**src/rtl/shift_reg_universal.sv**
```systemverilog
// Universal shift register: DEPTH stages of WIDTH bits with shift, rotate, parallel load,
// clock enable, tap readout and a fill counter that qualifies the serial output.
module shift_reg_universal #(
  parameter int WIDTH = 1,
  parameter int DEPTH = 7,
  localparam int TW   = $clog2(DEPTH)
) (
  input  logic                   i_clk,
  input  logic                   i_rst_n,
  input  logic                   i_ce,
  input  logic [1:0]             i_mode,
  input  logic                   i_dir,
  input  logic [WIDTH-1:0]       i_si,
  input  logic [WIDTH*DEPTH-1:0] i_pi,
  input  logic [TW-1:0]          i_tap_sel,
  output logic [WIDTH-1:0]       o_so,
  output logic [WIDTH*DEPTH-1:0] o_po,
  output logic [WIDTH-1:0]       o_tap_o,
  output logic                   o_so_valid
);

  localparam int FW = $clog2(DEPTH + 1);
  localparam logic [FW-1:0] FILL_MAX = FW'(DEPTH);

  localparam logic [1:0] MODE_HOLD  = 2'b00;
  localparam logic [1:0] MODE_SHIFT = 2'b01;
  localparam logic [1:0] MODE_LOAD  = 2'b10;
  localparam logic [1:0] MODE_ROT   = 2'b11;

  logic [WIDTH*DEPTH-1:0] r_stages;
  logic [FW-1:0]          r_fill;
  logic                   r_last_dir;

  logic [WIDTH-1:0]       w_feed;
  logic [WIDTH*DEPTH-1:0] w_shifted;
  logic [WIDTH-1:0]       w_tap;

  // Rotate feeds the stage that would be dropped back in place of SI.
  always_comb begin
    if (i_mode == MODE_ROT)
      w_feed = i_dir ? r_stages[WIDTH-1:0] : r_stages[WIDTH*DEPTH-1 -: WIDTH];
    else
      w_feed = i_si;
    if (i_dir)
      w_shifted = {w_feed, r_stages[WIDTH*DEPTH-1:WIDTH]};
    else
      w_shifted = {r_stages[WIDTH*(DEPTH-1)-1:0], w_feed};
  end

  always_ff @(posedge i_clk or negedge i_rst_n) begin
    if (!i_rst_n) begin
      r_stages   <= '0;
      r_fill     <= '0;
      r_last_dir <= 1'b0;
    end else if (i_ce) begin
      case (i_mode)
        MODE_SHIFT: begin
          r_stages <= w_shifted;
          if (i_dir == r_last_dir) begin
            if (r_fill != FILL_MAX) r_fill <= r_fill + FW'(1);
          end else begin
            r_fill     <= FW'(1);
            r_last_dir <= i_dir;
          end
        end
        MODE_LOAD: begin
          r_stages   <= i_pi;
          r_fill     <= FILL_MAX;
          r_last_dir <= i_dir;
        end
        MODE_ROT:  r_stages <= w_shifted;
        MODE_HOLD: r_stages <= r_stages;
        default:   r_stages <= r_stages;
      endcase
    end
  end

  always_comb begin
    w_tap = '0;
    for (int k = 0; k < DEPTH; k++)
      if (i_tap_sel == TW'(k)) w_tap = r_stages[k*WIDTH +: WIDTH];
  end

  // o_so_valid: o_so carries SI/PI data once DEPTH same-direction entries have
  // accumulated and the current DIR matches the direction they were shifted in.
  assign o_so       = i_dir ? r_stages[WIDTH-1:0] : r_stages[WIDTH*DEPTH-1 -: WIDTH];
  assign o_po       = r_stages;
  assign o_tap_o    = w_tap;
  assign o_so_valid = (r_fill == FILL_MAX) && (i_dir == r_last_dir);

endmodule
```
**config.mk**
```make
export PLATFORM = asap7
export DESIGN_NAME = shift_reg_universal
export DESIGN_NICKNAME = d
export VERILOG_FILES = /design/src/rtl/shift_reg_universal.sv
export SDC_FILE = /design/constraint.sdc
export NUM_CORES = 1
export LEC_CHECK = 0
export ABC_AREA = 0
export BUFFER_PORTS_ARGS = -buffer_cell BUFx4_ASAP7_75t_R
export CAP_MARGIN = 20
export CORE_ASPECT_RATIO = 0.75
export CORE_MARGIN = 2.5
export CORE_UTILIZATION = 40
export CORNER = BC
export CTS_BUF_LIST = BUFx16f_ASAP7_75t_R
export DETAILED_ROUTE_END_ITERATION = 8
export PLACE_DENSITY = 0.77
export SKIP_LAST_GASP = 1
export SYNTH_ARGS = -nofsm -noshare
export SYNTH_HDL_FRONTEND = slang
export SYNTH_SLANG_ARGS = --single-unit
```
**constraint.sdc**
```tcl
# times in ps, capacitances in fF
create_clock -name i_clk -period 180 [get_ports i_clk]
set_input_delay 9 -clock i_clk [delete_from_list [all_inputs] [get_ports i_clk]]
set_output_delay 9 -clock i_clk [all_outputs]
set_load 2 [all_outputs]
```
# == Word-level counts from Yosys, hierarchy flattened ==
# Index checks and enable logic that the tools add are counted.
# word_totals
word_cells,43
regBits,11
input_bits,17
# op_classes
n_mux,16
reduce_logical,8
add_sub_neg,1
n_eq_ne,14
bitwise_logic,1
# op_table
op,count
7-bit case mux with 2 select lines,1
3-bit equality test (second input constant),4
1-bit 2-to-1 mux,10
7-bit 2-to-1 mux,1
3-bit by 2-bit equality test with 1-bit output (second input constant),2
3-bit 2-to-1 mux,2
3-bit != test (second input constant),2
3-bit case mux with 2 select lines,1
3-bit AND reduction,2
2-bit equality test (second input constant),2
3-bit by 1-bit adder with 3-bit output (second input constant),1
3-bit by 1-bit equality test with 1-bit output (second input constant),1
3-bit zero test,1
2-bit by 1-bit equality test with 1-bit output (second input constant),1
2-bit zero test,1
2-bit != test (second input constant),1
1-bit case mux with 2 select lines,1
2-bit AND reduction,1
2-bit nonzero test,1
2-bit OR reduction,1
1-bit equality test,1
1-bit logical AND,1
1-bit inverter,1

# == Depth between registers and ports, before layout ==
# depth
ltp_word,8
mapped_depth,6
depth_no_buf,4

# == Worst setup path before layout ==
# No wires, ideal clock.
# synth_timing
kind,reg-to-reg
startpoint,register r_last_dir
endpoint,register r_fill[0]
path_buffers,0
period_less_slack_ps,140.4
stages_incl_launch_ff,5
t_required_ps,165.4
setup_slack_ps,39.6
t_arrival_ps,125.8
setup_ps,14.6
cell_sequence,DFFASRHQNx1 -> XNOR2x1 -> OR4x1 -> NAND2x1 -> OA21x2
# synth_between
elab_chain_cells,3
# synth_rtl
element,line_no,rtl
start: declaration,32,logic r_last_dir;
start signal: assignment,63,r_last_dir <= i_dir;
start signal: assignment,69,r_last_dir <= i_dir;
1-bit equality test (*),59,if (i_dir == r_last_dir) begin
3-bit != test (no source line) / 3-bit 2-to-1 mux (equally long branches),-,
3-bit AND reduction (no source line) / 3-bit case mux with 2 select lines (equally long branches),-,
end signal: assignment,60,if (r_fill != FILL_MAX) r_fill <= r_fill + FW'(1);
end: declaration,31,logic [FW-1:0] r_fill;
# Mark *: on every way between the ends. The rest lies on a longest branch, timed or not.
# A chain may end at the register's enable or synchronous reset.

# == Worst setup path in the final report ==
# layout_timing
startpoint,register r_stages[2] (netlist: o_po[2])
endpoint,output o_tap_o
# layout_between
elab_chain_cells,5
# layout_rtl
element,line_no,rtl
start: declaration,30,logic [WIDTH*DEPTH-1:0] r_stages;
start signal: assignment,58,r_stages <= w_shifted;
start signal: assignment,67,r_stages <= i_pi;
start signal: assignment,71,MODE_ROT: r_stages <= w_shifted;
1-bit 2-to-1 mux (5 in series),81,if (i_tap_sel == TW'(k)) w_tap = r_stages[k*WIDTH +: WIDTH];
end: declaration,18,"output logic [WIDTH-1:0] o_tap_o,"
# No other way between the ends.

==> metrics.md <==
| Metric | Value |
|---|---|
| Status | `complete, no violations` |
| Area of the core | `29.2 um2` |
| Hpwl dp | `248 um` |
| Worst-skew pair later-pin latency | `27 ps` |
| Largest cells by area after synthesis | `DFFASRHQNx1 33%, AO21x1 9.1%, NAND2x1 9.1%` |
| Max_slew headroom | `81.5%` |
| Clock-pin transition on the worst setup and hold timing paths | `6 ps` |
| Sequential area share after synthesis | `33.3%` |
| CTS H-tree lvls | `1` |
| Gpl congestion | `0.494` |
| CP cell instances | `NAND2x1 -> OA211x2 -> OR3x1 -> OA21x2 -> BUFx4` |
| Vias in the first global route | `1022` |
| Max Cap Violations | `0` |
| Gr ovfl total | `0` |
| Drt pass-1 iters | `4` |
| Fmax | `5840 MHz` |
| Design Area, Final | `17.1 um2` |
| Lkg Pwr | `9.31 nW` |
| Peak VDD IR | `5.81 mV` |
| Die width | `11.5 um` |
| CTS resizes | `0` |
| Total wire length | `313 um` |
| Port Buffers | `26` |
| Final period utilization | `95.2%` |
| Wirelength per Cell | `1.80 um` |
| Clock Skew | `0.738 ps` |
| M4 WL | `46 um` |
| Synth Warn # | `1` |
| Uppermost layer routed | `M5` |
| Via count | `1060` |
| Placed insts | `168` |
| GRT Util Overall | `3.39%` |
| First-pass GRT wire length | `490 um` |
| Adder-Cell Fraction of Synth Area | `0%` |
| Simple-Gate Fraction of Synth Area | `22.1%` |
| Vias/cell | `6.09` |
| Yosys top cell area share | `33.3%` |
| Crit. End Element | `primary output` |
| DRC Markers | `0` |
| Critical path's slowest cell | `DFFASRHQNx1` |
| Die Y-Extent | `9.84 um` |
| Seq cells post-synth | `11` |
| Final setup fails | `0` |
| Area Growth Syn to Fin | `36.4%` |
| Min Hold Slack | `10.9 ps` |
| Req. time, crit path | `171 ps` |
| Crit Path Category | `reg -> out` |
| Largest net degree at the start of global routing | `18` |
| CP Launch Type | `register` |
| Largest family of logic cells by synthesized area | `compound AO/OA/AOI/OAI gates` |
| Largest stage delay, worst path | `48 ps` |
| Synth unique cells | `22` |
| CTS tree | `built` |
| Root Driver | `BUFx16f` |
| Ant diodes | `0` |
| Antenna Nets Post-Route | `0` |
| Synthesized-area fraction occupied by ao, oa, aoi and oai cells | `31.6%` |
| Critical Path AT | `162 ps` |
| Final Non-Filler Cells | `174` |
| CTS sink cnt | `11` |
| Num CTS Buffers | `3` |
| Final-stage net count | `158` |
| Crit-path max FO | `3` |
| Routed length on M3 | `125 um` |
| Pwr Total | `0.473 mW` |
| Ratio of cells with drive above 1 in the final layout | `35.7%` |
| Synth Cell Area | `12.5 um2` |
| Worst hold path type | `in -> async` |
| Die ar. | `113 um2` |
| Final Hold Fails | `0` |
| M2 Wirelength | `118 um` |
| Dpl cell area | `15.9 um2` |
| Tmin final | `171 ps` |
| Slew @ Worst Pin | `59.2 ps` |
| Starting Density | `42.8%` |
| Drt initial violations | `15` |
| Fin Setup TNS | `0 ps` |
| Synth Instances | `104` |
| Clk buf depth | `2` |
| Final Max Tran Viols | `0` |
| Ports | `27` |
| R2R cell count | `4` |
| Site Rows | `17` |
| PwrDens | `27700 mW/mm2` |
| RSZ-0062 raised after global routing | `no` |
| XOR/XNOR Fraction of Synth Area | `1.40%` |
| Area leader, netlist | `DFFASRHQNx1` |
| Syn Area/Cell | `0.120 um2` |
==> per-layer routing <==
layer / global-route usage [%] / vias up
M1: - / 419
M2: 7.38 / 545
M3: 5.20 / 81
M4: 2.36 / 15
M5: 1.95 / 0
M6: 0 / 0
M7: 0 / -
==> worst max-delay path: cells and delay by family (launching register included) <==
kind	cells	cell delay [ps]
buffers and inverters	1	19
flip-flops	1	48
AO/OA/AOI/OAI	2	39
AND/OR/NAND/NOR	2	28
==> cell type report <==
type                    count  area, um2
inverters                  16      0.714
tie cells                  11      0.481
well taps                  34      0.991
clock inverters             1     0.0437
multi-input cells          70       6.90
fillers                   170       12.2
flip-flops and latches     11       4.17
clock buffers               3      0.962
repair buffers             28       2.80
==> per-stage QoR <==
stage	setup slack, ps	util, %
2_1_floorplan	39.6	-
3_3_place_gp	37.6	54.4
3_5_place_dp	35.5	54.4
4_1_cts	6.82	58.3
5_1_grt	4.28	58.3
6_report	8.68	58.3
==> logic make-up after synthesis <==
| group | after synthesis |
|---|---|
| xor gates and xnor gates | 1 |
| other | 1 |
| DFF | 11 |
| and+or+nand+nor | 31 |
| buffers and inverters | 22 |
| AOI/OAI and AO/OA | 38 |
==> cells in the final DEF (no fill, tap or decap), drive strengths merged <==
cell / netlist / layout
INV: 16 / 17
OR5: 1 / 1
AO22: 2 / 2
OAI21: 1 / 1
BUF: 6 / 31
NAND2: 13 / 13
TIEHI: 1 / 11
XNOR2: 1 / 1
AND3: 6 / 6
AO32: 2 / 2
OR3: 6 / 6
DFFASRHQN: 11 / 11
OR4: 2 / 2
NOR2: 2 / 2
OA211: 8 / 8
AO21: 13 / 13
OR2: 1 / 1
AOI21: 3 / 3
OA21: 9 / 9
==> power breakdown <==
group	switching, mW	internal, mW	total, mW
Combinational	0.0662	0.0832	0.149
Clock	0.0471	0.153	0.200
Sequential	0.0214	0.102	0.124
==> final timing paths <==
path / from / end / slack [ps]
setup / recovery: o_po[2] / o_tap_o / 9
hold / removal: i_rst_n / o_po[0] / 11
setup reg to reg: r_last_dir / r_fill[0] / 35
hold reg to reg: r_last_dir / r_last_dir / 52
max in group asynchronous: i_rst_n / o_po[2] / 158
min in group i_clk: i_pi[6] / o_po[6] / 12
==> synthesized netlist by cell type, drive strengths merged <==
cell type / n
DFFASRHQN: 11
NAND2: 13
INV: 16
AO21: 13
AND3: 6
OR4: 2
OA21: 9
OA211: 8
XNOR2: 1
OR2: 1
NOR2: 2
OR3: 6
OAI21: 1
AO32: 2
OR5: 1
BUF: 6
TIEHI: 1
AO22: 2
AOI21: 3
==> repair_timing <==
item / in CTS / in global routing
setup buffers: 0 / 0
hold buffers: 2 / 0
endpoints found under the hold margin: 11 / 0
setup endpoints to repair: 0 / 0
==> state kept, by name (all words and copies together) (netlist names) <==
register / flops
r_fill: 3
r_last_dir: 1
o_po: 7
Note: power is estimated with default switching activity, not from simulation.
